[config.mk]
export PLATFORM = asap7
export DESIGN_NAME = sig_add_abs_pipe
export DESIGN_NICKNAME = d
export VERILOG_FILES = /design/src/rtl/sig_add_pkg.sv /design/src/rtl/sig_lzc.sv /design/src/rtl/sig_add_abs_pipe.sv
export SDC_FILE = /design/constraint.sdc
export NUM_CORES = 1
export LEC_CHECK = 0
export ABC_AREA = 1
export BUFFER_PORTS_ARGS = -buffer_cell BUFx2_ASAP7_75t_R
export CAP_MARGIN = 5
export CORE_MARGIN = 1
export CORE_UTILIZATION = 29
export CORNER = BC
export CTS_CLUSTER_DIAMETER = 50
export CTS_CLUSTER_SIZE = 20
export DETAILED_ROUTE_END_ITERATION = 8
export GPL_TIMING_DRIVEN = 0
export HOLD_SLACK_MARGIN = 15.0
export PLACE_DENSITY = 0.59
export SLEW_MARGIN = 20
export SYNTH_ARGS = -nofsm -noshare
export SYNTH_HDL_FRONTEND = slang
export SYNTH_SLANG_ARGS = --single-unit
[constraint.sdc]
# times in ps, capacitances in fF
create_clock -name CLK -period 907 [get_ports CLK]
set_clock_uncertainty 10 [all_clocks]
set_input_delay 181.4 -clock CLK [delete_from_list [all_inputs] [get_ports CLK]]
set_output_delay 181.4 -clock CLK [all_outputs]
set_load 5 [all_outputs]
[src/rtl/sig_add_pkg.sv]
// sig_add_pkg: shared width helper and stage-1 record layout for the significand adder
`ifndef SIG_ADD_PKG_SV
`define SIG_ADD_PKG_SV
`define SIG_ADD_S1_T(W) struct packed { logic [W:0] presum; logic eff_sub; logic both_neg; logic largest_sign; }
package sig_add_pkg;
    function automatic int lzc_w(input int sig_w);
        return $clog2(sig_w + 2);
    endfunction
endpackage
`endif

[src/rtl/sig_lzc.sv]
// sig_lzc: combinational leading-zero counter from the MSB; an all-zero input yields W
module sig_lzc #(
    parameter int W = 43
) (
    input  logic [W-1:0]             x,
    output logic [$clog2(W+1)-1:0]   cnt
);
    localparam int CW = $clog2(W + 1);
    always_comb begin
        cnt = CW'(W);
        for (int i = 0; i < W; i++) cnt = x[i] ? CW'(W - 1 - i) : cnt;
    end
endmodule

[src/rtl/sig_add_abs_pipe.sv]
// sig_add_abs_pipe: two-stage multi-lane signed significand add/sub yielding magnitude, sign, zero flag and LZC
module sig_add_abs_pipe
    import sig_add_pkg::*;
#(
    parameter int SIG_W  = 42,
    parameter int LANES  = 1,
    parameter bit EN_LZC = 1
) (
    input  logic                                    CLK,
    input  logic                                    RST,
    input  logic                                    DVI,
    output logic                                    IN_RDY,
    input  logic [LANES-1:0]                        LARGEST_SIGN,
    input  logic [LANES-1:0][1:0]                   OP_SIGNS,
    input  logic signed [LANES-1:0][1:0][SIG_W-1:0] SIGNIFICANDS,
    output logic                                    DVO,
    input  logic                                    OUT_RDY,
    output logic [LANES-1:0]                        SIGN,
    output logic [LANES-1:0]                        ZERO,
    output logic [LANES-1:0][SIG_W:0]               SUM_OF_SIGNIFICANDS,
    output logic [LANES-1:0][lzc_w(SIG_W)-1:0]      LZC
);
    localparam int LZC_W = lzc_w(SIG_W);
    typedef `SIG_ADD_S1_T(SIG_W) s1_t;

    s1_t [LANES-1:0]              s1_d, s1_q;
    logic [LANES-1:0]             sign_d, zero_d;
    logic [LANES-1:0][SIG_W:0]    mag_d;
    logic [LANES-1:0][LZC_W-1:0]  lz_d;
    logic                         v1, v2, adv1, adv2;

    assign adv2   = ~v2 | OUT_RDY;
    assign adv1   = ~v1 | adv2;
    assign IN_RDY = adv1;
    assign DVO    = v2;

    for (genvar l = 0; l < LANES; l++) begin : g_lane
        logic [SIG_W:0] a, b;
        assign a = {SIGNIFICANDS[l][0][SIG_W-1], SIGNIFICANDS[l][0]};
        assign b = {SIGNIFICANDS[l][1][SIG_W-1], SIGNIFICANDS[l][1]};
        assign s1_d[l] = '{
            presum:       (OP_SIGNS[l][0] ^ OP_SIGNS[l][1]) ? a - b : a + b,
            eff_sub:      OP_SIGNS[l][0] ^ OP_SIGNS[l][1],
            both_neg:     OP_SIGNS[l][0] & OP_SIGNS[l][1],
            largest_sign: LARGEST_SIGN[l]
        };
        // -(-2^SIG_W) wraps to the same bit pattern, which reads correctly as unsigned
        assign mag_d[l]  = s1_q[l].presum[SIG_W] ? -s1_q[l].presum : s1_q[l].presum;
        assign zero_d[l] = ~|s1_q[l].presum;
        assign sign_d[l] = zero_d[l] ? ~s1_q[l].eff_sub & s1_q[l].both_neg
                                     : s1_q[l].presum[SIG_W] ^ s1_q[l].largest_sign;
        if (EN_LZC) begin : g_lzc
            sig_lzc #(.W(SIG_W + 1)) u_lzc (.x(mag_d[l]), .cnt(lz_d[l]));
        end else begin : g_nolzc
            assign lz_d[l] = '0;
        end
    end

    always_ff @(posedge CLK) begin
        if (RST) begin
            v1                  <= 1'b0;
            v2                  <= 1'b0;
            s1_q                <= '0;
            SIGN                <= '0;
            ZERO                <= '0;
            SUM_OF_SIGNIFICANDS <= '0;
            LZC                 <= '0;
        end else begin
            if (adv1) v1 <= DVI;
            if (adv2) v2 <= v1;
            if (adv1 && DVI) s1_q <= s1_d;
            if (adv2 && v1) begin
                SIGN                <= sign_d;
                ZERO                <= zero_d;
                SUM_OF_SIGNIFICANDS <= mag_d;
                LZC                 <= lz_d;
            end
        end
    end
endmodule

==> results.ini, run 1 <==
[critical_path]
cp-end-kind = register
r2r_cells = 19
critPathMaxStageDelay_ps = 36
cp_common_cell = AOI21x1
regToRegSetupSlack_ps = 465
regToRegStartpoint = s1_q[4]$_SDFFE_PP0P_
slowest_stage = BUFx2
crit_start = OP_SIGNS[1]
crit_arrival_ps = 800
critPathKind = in2reg
worstSetupStartpointType = input pin
critPathMaxFanout = 10
required_ps = 940
r2r-end = LZC[5]$_SDFFE_PP0P_

[power_and_ir_drop]
pwr-share-comb = 0.560
pwr-share-clk = 0.157
p_switching_uw = 291
finalPower_uw = 722
power.density_nw_per_um2 = 4840
internal_power_uw = 431
leakagePower_nw = 96.0
ir_drop_v = 0.00115
swShare = 0.403
seqPwrFrac = 0.283

[synthesis]
synth_xor_area_frac = 0.149
synth_area_um2 = 131
synth.net_count = 1283
synth_area_leaders = DFFHQNx1 22%, XOR2x2 12%, OA21x2 8.3%
synthSimpleGateAreaFrac = 0.242
ys_ff_latch = 99
netlist_instances = 1187
synth_compound_area_frac = 0.278
synthArstFlopShare = 0
synth_area_leader_cell = DFFHQNx1
avgSynthCellArea_um2 = 0.110
synth_comb_area_leader = compound AO/OA/AOI/OAI gates
synth_cell_types = 33
synth_fa_ha_area_frac = 0.0158
yosys_warnings = 1
synthFlopType = DFFHQNx1
yosys.area.top_type_share = 0.220
ys_seq_area_frac = 0.220

[place]
place_area_um2 = 146
hpwl_um = 2460
dp_slack_ps = 75.2
globalplace.congestion = 0.551
io_buffers = 143

[final_layout]
nNetsFinal = 1437
drive_above_1_share = 0.401
n_fill_cell = 2269
fin_area_um2 = 149
regArea_um2 = 28.9
n_antenna_cell = 0
multiInputGateArea_um2 = 89.6
synthToLayoutAreaGrowth_pct = 13.8
fin_util = 0.334

[grt]
grt_pass1_vias = 9109
m3_usage = 0.121
top_usage_layer = M2
grt_max_degree = 20
m2_usage = 0.152
use_m4 = 0.0149
grtUsageTotal = 0.0632
grt_pass1_wl_um = 4400
grt-ovfl-total = 0

[timing]
finalCriticalPeriod_ps = 767
finalHoldViolCount = 0
slew_headroom = 0.831
rsz0062_at_grt = no
worst_slack_ps = 140
tightestPinTransition_ps = 54.0
fin_tns_setup_ps = 0
setup_violations = 0
slew_violations = 0
fin_crit_sh = 0.846
fmax_mhz = 1300

[clock_network]
clock_latency_ps = 52
root_buffer = BUFx4
cts_buffers = 9
cts_tree = built
cts_setup_buffers = 0
clk_pin_slew_ps = 23
cts_repair_resize_count = 0
cts.sinks = 99
cts_hold_buf = 0
cts.htree.levels = 3
clockBufferDepth = 2

[floorplan]
placementRows = 78
die_area_um2 = 541
die_h_um = 23.3
io_pins = 144
coreArea_um2 = 447
die_x_um = 23.3
start_util = 0.293

[detailed_routing]
wl_um = 2750
vias = 9292
wl_per_cell_um = 1.83
via_per_inst = 6.19
postRouteAntennaNets = 0
drtPass1Iterations = 3
drt-initial-drc-count = 113
drc = 0

[worst_hold_path]
hold_end = s1_q[6]$_SDFFE_PP0P_
hp-class = reg2reg
min_from = s1_q[6]$_SDFFE_PP0P_
hold_depth = 1

[job]
drv_cap = 0

[status]
status = finished clean

==> sequential cells by signal, indices dropped and copies added (netlist names) <==
signal	cells
v1	1
s1_q	46
SUM_OF_SIGNIFICANDS	43
LZC	6
SIGN	1
ZERO	1
DVO	1
==> cells by family after synthesis <==
group                    after synthesis
AO/OA/AOI/OAI                        352
XOR/XNOR                             121
AND/OR/NAND/NOR                      342
buffers and inverters                260
flip-flops                            99
adder cells (fa/ha/maj)               13
==> power by group through the flow <==
stage	clock, mW	sequential, mW	combinational [mW]
floorplan	0	0.208	0.356
global route	0.120	0.206	0.427
global placement	0	0.211	0.407
finish	0.113	0.204	0.405
detailed placement	0	0.211	0.409
CTS	0.114	0.204	0.409
==> placed cells by master (no fill, tap or decap), drive strengths merged <==
master | netlist | layout
NOR2 | 101 | 101
AND5 | 6 | 6
OR2 | 10 | 10
AND4 | 10 | 10
AOI21 | 86 | 86
AO21 | 111 | 111
DFFHQN | 99 | 99
INV | 224 | 225
OR4 | 9 | 9
XOR2 | 100 | 100
NAND3 | 6 | 6
FA | 5 | 5
OR5 | 1 | 1
AO221 | 1 | 1
MAJ | 8 | 8
AND2 | 83 | 83
BUF | 36 | 189
AND3 | 43 | 43
OA211 | 5 | 5
NAND2 | 72 | 72
AOI211 | 2 | 2
OA21 | 107 | 107
XNOR2 | 21 | 21
OAI21 | 40 | 40
CKINVDC | 0 | 5
NOR3 | 1 | 1
==> through the flow <==
step | hold WS (ps) | cells
after global routing | 28.8 | 1502
after global placement | 26.2 | 1486
final | 26.4 | 1502
after floorplan | 25.1 | 1187
after CTS | 26.7 | 1502
after detailed placement | 26.2 | 1486
==> per-layer routing <==
| metal | vias to the layer above | wire length (µm) |
|---|---|---|
| M5 | 0 | 123 |
| M4 | 87 | 145 |
| M1 | 4077 | - |
| M7 | - | 0 |
| M2 | 4845 | 1240 |
| M6 | 0 | 0 |
| M3 | 283 | 1240 |
==> cells in the mapped netlist (all sizes together) (21+ instances only) <==
library cell and number:
AND2 83, AND3 43, AO21 111, AOI21 86, BUF 36, DFFHQN 99
INV 224, NAND2 72, NOR2 101, OA21 107, OAI21 40, XNOR2 21
XOR2 100
==> area by class of cell <==
class	instances	area share
multi-input cells	828	0.601
flip-flops and latches	99	0.194
repair buffers	143	0.0699
inverters	224	0.0660
well taps	156	0.0305
plain buffers	36	0.0176
clock inverters	6	0.0118
clock buffers	10	0.00910
==> critical path, delay by kind of cell <==
kind                     cells  cell delay [ps]
buffers and inverters        5              106
adder cells (fa/ha/maj)      6              115
XOR/XNOR                     4              118
AND/OR/NAND/NOR              4               46
AO/OA/AOI/OAI               15              214
==> worst max-delay path by stage <==
stage	to	depth (start not counted)	slack [ps]
after detailed placement	s1_q[45]$_SDFFE_PP0P_	34	75
final	s1_q[45]$_SDFFE_PP0P_	34	140
after floorplan	s1_q[45]$_SDFFE_PP0P_	33	154
after global placement	s1_q[45]$_SDFFE_PP0P_	34	77
after global routing	s1_q[45]$_SDFFE_PP0P_	34	109
after CTS	s1_q[45]$_SDFFE_PP0P_	34	133
(Power assumes the default switching activity.)
==> run 2: changes to the inputs <==
PLACE_DENSITY = 0.61   (was 0.59)
clock period = 680 ps   (was 907 ps; I/O delays follow)
==> run 2 against run 1 <==
Compared with the run above:
- critical path depth fell by 1
- power increased by 33%
- cell area increased by 0.25%
- via count is 1.6% higher
- first-iteration DRC count rose by 12%
- clock power is 22% higher
- non-clock buffer count increased by 8
- wire length fell by 0.25%
- global-route usage down 0.069 points
- sequential share of layout area barely moved
- highest routed layer unchanged
- worst setup slack worse by 110 ps
==> results.ini, run 2 (synthesized netlist as in run 1, its figures left out) <==
[detailed_routing]
wl_um = 2740
dr_wl_m4_um = 175
wl_m2_um = 1210
drtPass1Iterations = 3
vias = 9438
drt-initial-drc-count = 126
postRouteAntennaNets = 0
m3WireLength_um = 1240
drc = 0
via_per_inst = 6.25
wl_per_cell_um = 1.82

[final_layout]
top_register = s1_q
mostFrequentLayoutCells = 221 x INVx1, 177 x BUFx2, 111 x AO21x1
layout.cells.non_filler = 1510
fin_area_um2 = 149
nNetsFinal = 1445
reg_top3 = s1_q: 46 flops, SUM_OF_SIGNIFICANDS: 43 flops, LZC: 6 flops
n_antenna_cell = 0
synthToLayoutAreaGrowth_pct = 14.1
final_common_cell = INVx1
largest_register_ffs = 46
drive_above_1_share = 0.405

[clock_network]
cts.htree.levels = 3
clockBufferDepth = 2
cts.sinks = 99
root_buffer = BUFx4
cts_hold_buf = 0
clk_pin_slew_ps = 24
cts_tree = built
cts_buffers = 9
clock_latency_ps = 52

[timing]
fin_tns_setup_ps = 0
rsz0062_at_grt = no
slew_violations = 0
tightestPinTransition_ps = 51.2
finalHoldViolCount = 0
worst_slack_ps = 31.0
setup_violations = 0
slew_headroom = 0.840
fin_hold_ws_ps = 27.1
fmax_mhz = 1540
finalCriticalPeriod_ps = 649
fin_crit_sh = 0.954

[grt]
grt_pass1_vias = 9086
grt-ovfl-total = 0
grt_max_degree = 21
grt_pass1_wl_um = 4370
grtUsageTotal = 0.0625

[critical_path]
regToRegStartpoint = s1_q[4]$_SDFFE_PP0P_
cp_common_cell = AOI21x1
crit_start = OP_SIGNS[1]
critPathKind = in2reg
critPathMaxFanout = 19
worstSetupStartpointType = input pin
regToRegSetupSlack_ps = 235
r2r-end = LZC[5]$_SDFFE_PP0P_
cp-end-kind = register
slowest_stage = XNOR2x2
critPathMaxStageDelay_ps = 28
r2r_cells = 19
crit_arrival_ps = 683
required_ps = 714

[floorplan]
die_x_um = 23.3
coreArea_um2 = 447
placementRows = 78
io_pins = 144
die_h_um = 23.3
die_area_um2 = 541
start_util = 0.293

[place]
globalplace.congestion = 0.563
dp_cells = 1486
io_buffers = 143
place_area_um2 = 146
dp_slack_ps = -74.9
hpwl_um = 2440

[worst_hold_path]
hold_depth = 1
hp-class = reg2reg
hold_end = s1_q[6]$_SDFFE_PP0P_
min_from = s1_q[6]$_SDFFE_PP0P_

[job]
drv_cap = 0

[power_and_ir_drop]
ir_drop_v = 0.00167
power.density_nw_per_um2 = 6410
leakagePower_nw = 96.4

[status]
status = finished clean

## run 2: how the worst max path moves through the flow
| stage | to | slack, ps | cells after the start |
|---|---|---|---|
| 6_report | s1_q[45]$_SDFFE_PP0P_ | 31 | 33 |
| 3_3_place_gp | s1_q[45]$_SDFFE_PP0P_ | -73 | 34 |
| 4_1_cts | s1_q[45]$_SDFFE_PP0P_ | 0.4 | 34 |
| 5_1_grt | s1_q[45]$_SDFFE_PP0P_ | 2 | 33 |
| 2_1_floorplan | s1_q[45]$_SDFFE_PP0P_ | -7 | 33 |
| 3_5_place_dp | s1_q[45]$_SDFFE_PP0P_ | -75 | 34 |
## run 2: report_power, final
group	internal (mW)	switching (mW)	leakage, nW
sequential	0.251	0.0210	16.0
clock	0.0443	0.0937	1.48
combinational	0.267	0.280	79.0
total	0.563	0.394	96.4
## run 2: stage by stage
stage                util  total power, mW
floorplan               -            0.754
global placement    0.327            0.824
detailed placement  0.327            0.827
CTS                 0.333            0.960
global route        0.334            0.998
finish              0.334            0.958
## run 2: worst max-delay path: cells and delay by family
family / cells / cell delay [ps]
AOI/OAI and AO/OA: 15 / 205
adders and majority gates: 6 / 113
xor gates and xnor gates: 4 / 108
buffers and inverters: 4 / 56
and+or+nand+nor: 4 / 44
## run 2: timing repair
item                                    in CTS  in global routing
gates resized for setup                      0                  1
setup buffers                                1                  8
pin swaps                                    1                  9
endpoints found under the setup margin       1                  1
## run 2: routing by layer
layer  share of wire  up-vias  GRT usage
M5             0.044        0     0.0205
M4             0.064       89     0.0164
M7                 0        -          0
M2              0.44     4947      0.150
M3              0.45      312      0.118
M6                 0        0          0
M1                 -     4090          -
## run 2: cell type report
cell class | count | area (µm²)
inverters | 224 | 9.84
repair buffers | 152 | 11.2
clock inverters | 7 | 1.74
well taps | 156 | 4.55
flip-flops and latches | 99 | 28.9
clock buffers | 9 | 0.919
multi-input cells | 828 | 89.7
plain buffers | 35 | 2.62
fillers | 2248 | 297
==> run 3: changes to the inputs <==
ABC_AREA = unset   (was 1)
PLACE_DENSITY = 0.6   (was 0.61)
==> run 3 against run 2 <==
Compared with the run above:
- power rose by 7.5%
- register-to-register slack improved by 3 ps
- wire length increased by 22%
- critical path type unchanged
- largest cell class unchanged
- largest power group unchanged
==> results.ini, run 3 <==
[synthesis]
synth_most_common_cell = INVx1
yosys.area.top_type_share = 0.205
synth_area_leaders = DFFHQNx1 20%, XNOR2x2 12%, OA211x2 7.9%
synth_area_leader_cell = DFFHQNx1
synthFlopType = DFFHQNx1
ys_ff_latch = 99
netlist_instances = 1192
synthArstFlopShare = 0
synth.net_count = 1288
synth_cell_types = 41
avgSynthCellArea_um2 = 0.118
synth_common_cells = 128 x INVx1, 106 x XNOR2x2, 99 x DFFHQNx1, 99 x NAND2x1, 97 x AO21x1
yosys_warnings = 1
ys_seq_area_frac = 0.205
synth_area_um2 = 141

[final_layout]
nNetsFinal = 1445
top_register = s1_q
drive_above_1_share = 0.492
final_common_cell = BUFx2
n_antenna_cell = 0
synthToLayoutAreaGrowth_pct = 13.3
layout.cells.non_filler = 1515
n_fill_cell = 2380
largest_register_ffs = 46
reg_top3 = s1_q: 46 flops, SUM_OF_SIGNIFICANDS: 43 flops, LZC: 6 flops
mostFrequentLayoutCells = 194 x BUFx2, 128 x INVx1, 106 x XNOR2x2

[timing]
fmax_mhz = 1480
slew_violations = 0
fin_crit_sh = 0.993
rsz0062_at_grt = yes
slew_headroom = 0.836
finalCriticalPeriod_ps = 675
tightestPinTransition_ps = 52.5
fin_tns_setup_ps = 0
finalHoldViolCount = 0
fin_hold_ws_ps = 39.3
setup_violations = 0

[critical_path]
regToRegSetupSlack_ps = 238
r2r_cells = 17
critPathKind = in2reg
cp-end-kind = register
required_ps = 709
worst-path-buf-inv = 4
slowest_stage = OR4x1
critPathMaxFanout = 3
path_delay_family = compound AO/OA/AOI/OAI gates
cp_common_cell = MAJx2
worstSetupStartpointType = input pin
r2r-end = LZC[0]$_SDFFE_PP0P_
critPathMaxStageDelay_ps = 29
regToRegStartpoint = s1_q[4]$_SDFFE_PP0P_
crit_arrival_ps = 704

[clock_network]
cts.htree.levels = 3
root_buffer = BUFx8
cts_hold_buf = 0
cts_tree = built
cts.sinks = 99
clk_pin_slew_ps = 15
clockBufferDepth = 2
clock_latency_ps = 44
cts_buffers = 9

[detailed_routing]
via_per_inst = 7.13
drt-initial-drc-count = 264
wl_um = 3360
postRouteAntennaNets = 0
wl_per_cell_um = 2.22
vias = 10804
drtPass1Iterations = 4
drc = 0

[power_and_ir_drop]
seqPwrFrac = 0.269
leakagePower_nw = 109
finalPower_mw = 1.03
power.density_nw_per_um2 = 6450
p_switching_uw = 366
internal_power_uw = 663
pwr-share-comb = 0.571
swShare = 0.356
pwr-share-clk = 0.160
ir_drop_v = 0.00176

[grt]
m3_usage = 0.134
grt-ovfl-total = 0
m2_usage = 0.161
grtUsageTotal = 0.0682
grt_pass1_vias = 9982
top_usage_layer = M2
grt_max_degree = 16
grt_pass1_wl_um = 5160
use_m4 = 0.0172

[floorplan]
coreArea_um2 = 481
die_x_um = 24.0
die_area_um2 = 578
die_h_um = 24.0
start_util = 0.293
io_pins = 144
placementRows = 81

[place]
hpwl_um = 2840
dp_cells = 1488
globalplace.congestion = 0.569
io_buffers = 134

[worst_hold_path]
hold_end = LZC[3]$_SDFFE_PP0P_
hp-class = reg2reg
min_from = LZC[3]$_SDFFE_PP0P_
hold_depth = 3

[status]
status = finished clean

[job]
drv_cap = 0

-- run 3: cell count changes after synthesis, moves of 48 or more --
| cell | before | now |
|---|---|---|
| INVx1 | 221 | 128 |
| OA211x2 | 5 | 96 |
| XNOR2x2 | 20 | 106 |
| AOI21x1 | 86 | 12 |
| OA21x2 | 107 | 41 |
| NOR2x1 | 97 | 42 |
| XOR2x2 | 97 | 46 |
| OR3x1 | 0 | 48 |
-- run 3: final cells by class --
class	count	area (µm²)	share of cell area
inverter	129	5.66	0.0355
sequential	99	28.9	0.181
multi-input combinational	895	101	0.634
timing repair buffer	150	11.6	0.0725
tap	162	4.72	0.0296
clock buffer	13	2.23	0.0140
buffer	65	4.91	0.0308
clock inverter	2	0.394	0.00247
-- run 3: power groups by stage --
stage	clock [mW]	combinational, mW	sequential, mW
after floorplan	0	0.508	0.280
after global placement	0	0.582	0.284
after detailed placement	0	0.585	0.284
after CTS	0.166	0.590	0.277
after global routing	0.171	0.614	0.278
final	0.165	0.588	0.277
-- run 3: worst max path at each step --
stage | endpoint | cells past startpoint | slack [ps] | from
CTS | s1_q[45]$_SDFFE_PP0P_ | 30 | -18 | OP_SIGNS[0]
global route | s1_q[45]$_SDFFE_PP0P_ | 28 | -11 | OP_SIGNS[0]
floorplan | s1_q[45]$_SDFFE_PP0P_ | 32 | -77 | OP_SIGNS[1]
finish | s1_q[45]$_SDFFE_PP0P_ | 28 | 5 | OP_SIGNS[0]
detailed placement | s1_q[45]$_SDFFE_PP0P_ | 33 | -152 | OP_SIGNS[0]
global placement | s1_q[45]$_SDFFE_PP0P_ | 33 | -148 | OP_SIGNS[0]
-- run 3: cell families after synthesis --
family                     Yosys count  synth area share
AOI/OAI and AO/OA                  312             0.250
xor gates and xnor gates           159             0.182
adders and majority gates           35            0.0352
buffers and inverters              198            0.0771
DFF                                 99             0.205
and+or+nand+nor                    389             0.251
-- run 3: stage by stage --
step / area (µm²) / worst slack, ps / utilization
finish: 160 / 4.61 / 0.332
global route: 160 / -11.2 / 0.332
CTS: 159 / -17.9 / 0.332
detailed placement: 156 / -152 / 0.325
global placement: 156 / -148 / 0.325
floorplan: 142 / -77.0 / -
-- run 3: tightest hold or removal path, stage by stage, from the launching register on --
cell and delay [ps]:
DFFHQNx1 36, INVx1 8, NAND2x1 10, AOI21x1 7
-- run 3: timing repair --
item | in CTS | in global routing
setup buffers | 10 | 5
endpoints found under the setup margin | 3 | 2
resized for setup | 12 | 0
pin swaps | 16 | 16
gates cloned | 1 | 0
-- run 3: layer usage --
metal / vias to the layer above / wire (µm)
M1: 4421 / -
M2: 5898 / 1450
M3: 399 / 1570
M4: 84 / 210
M5: 2 / 132
M6: 0 / 0
M7: - / 0
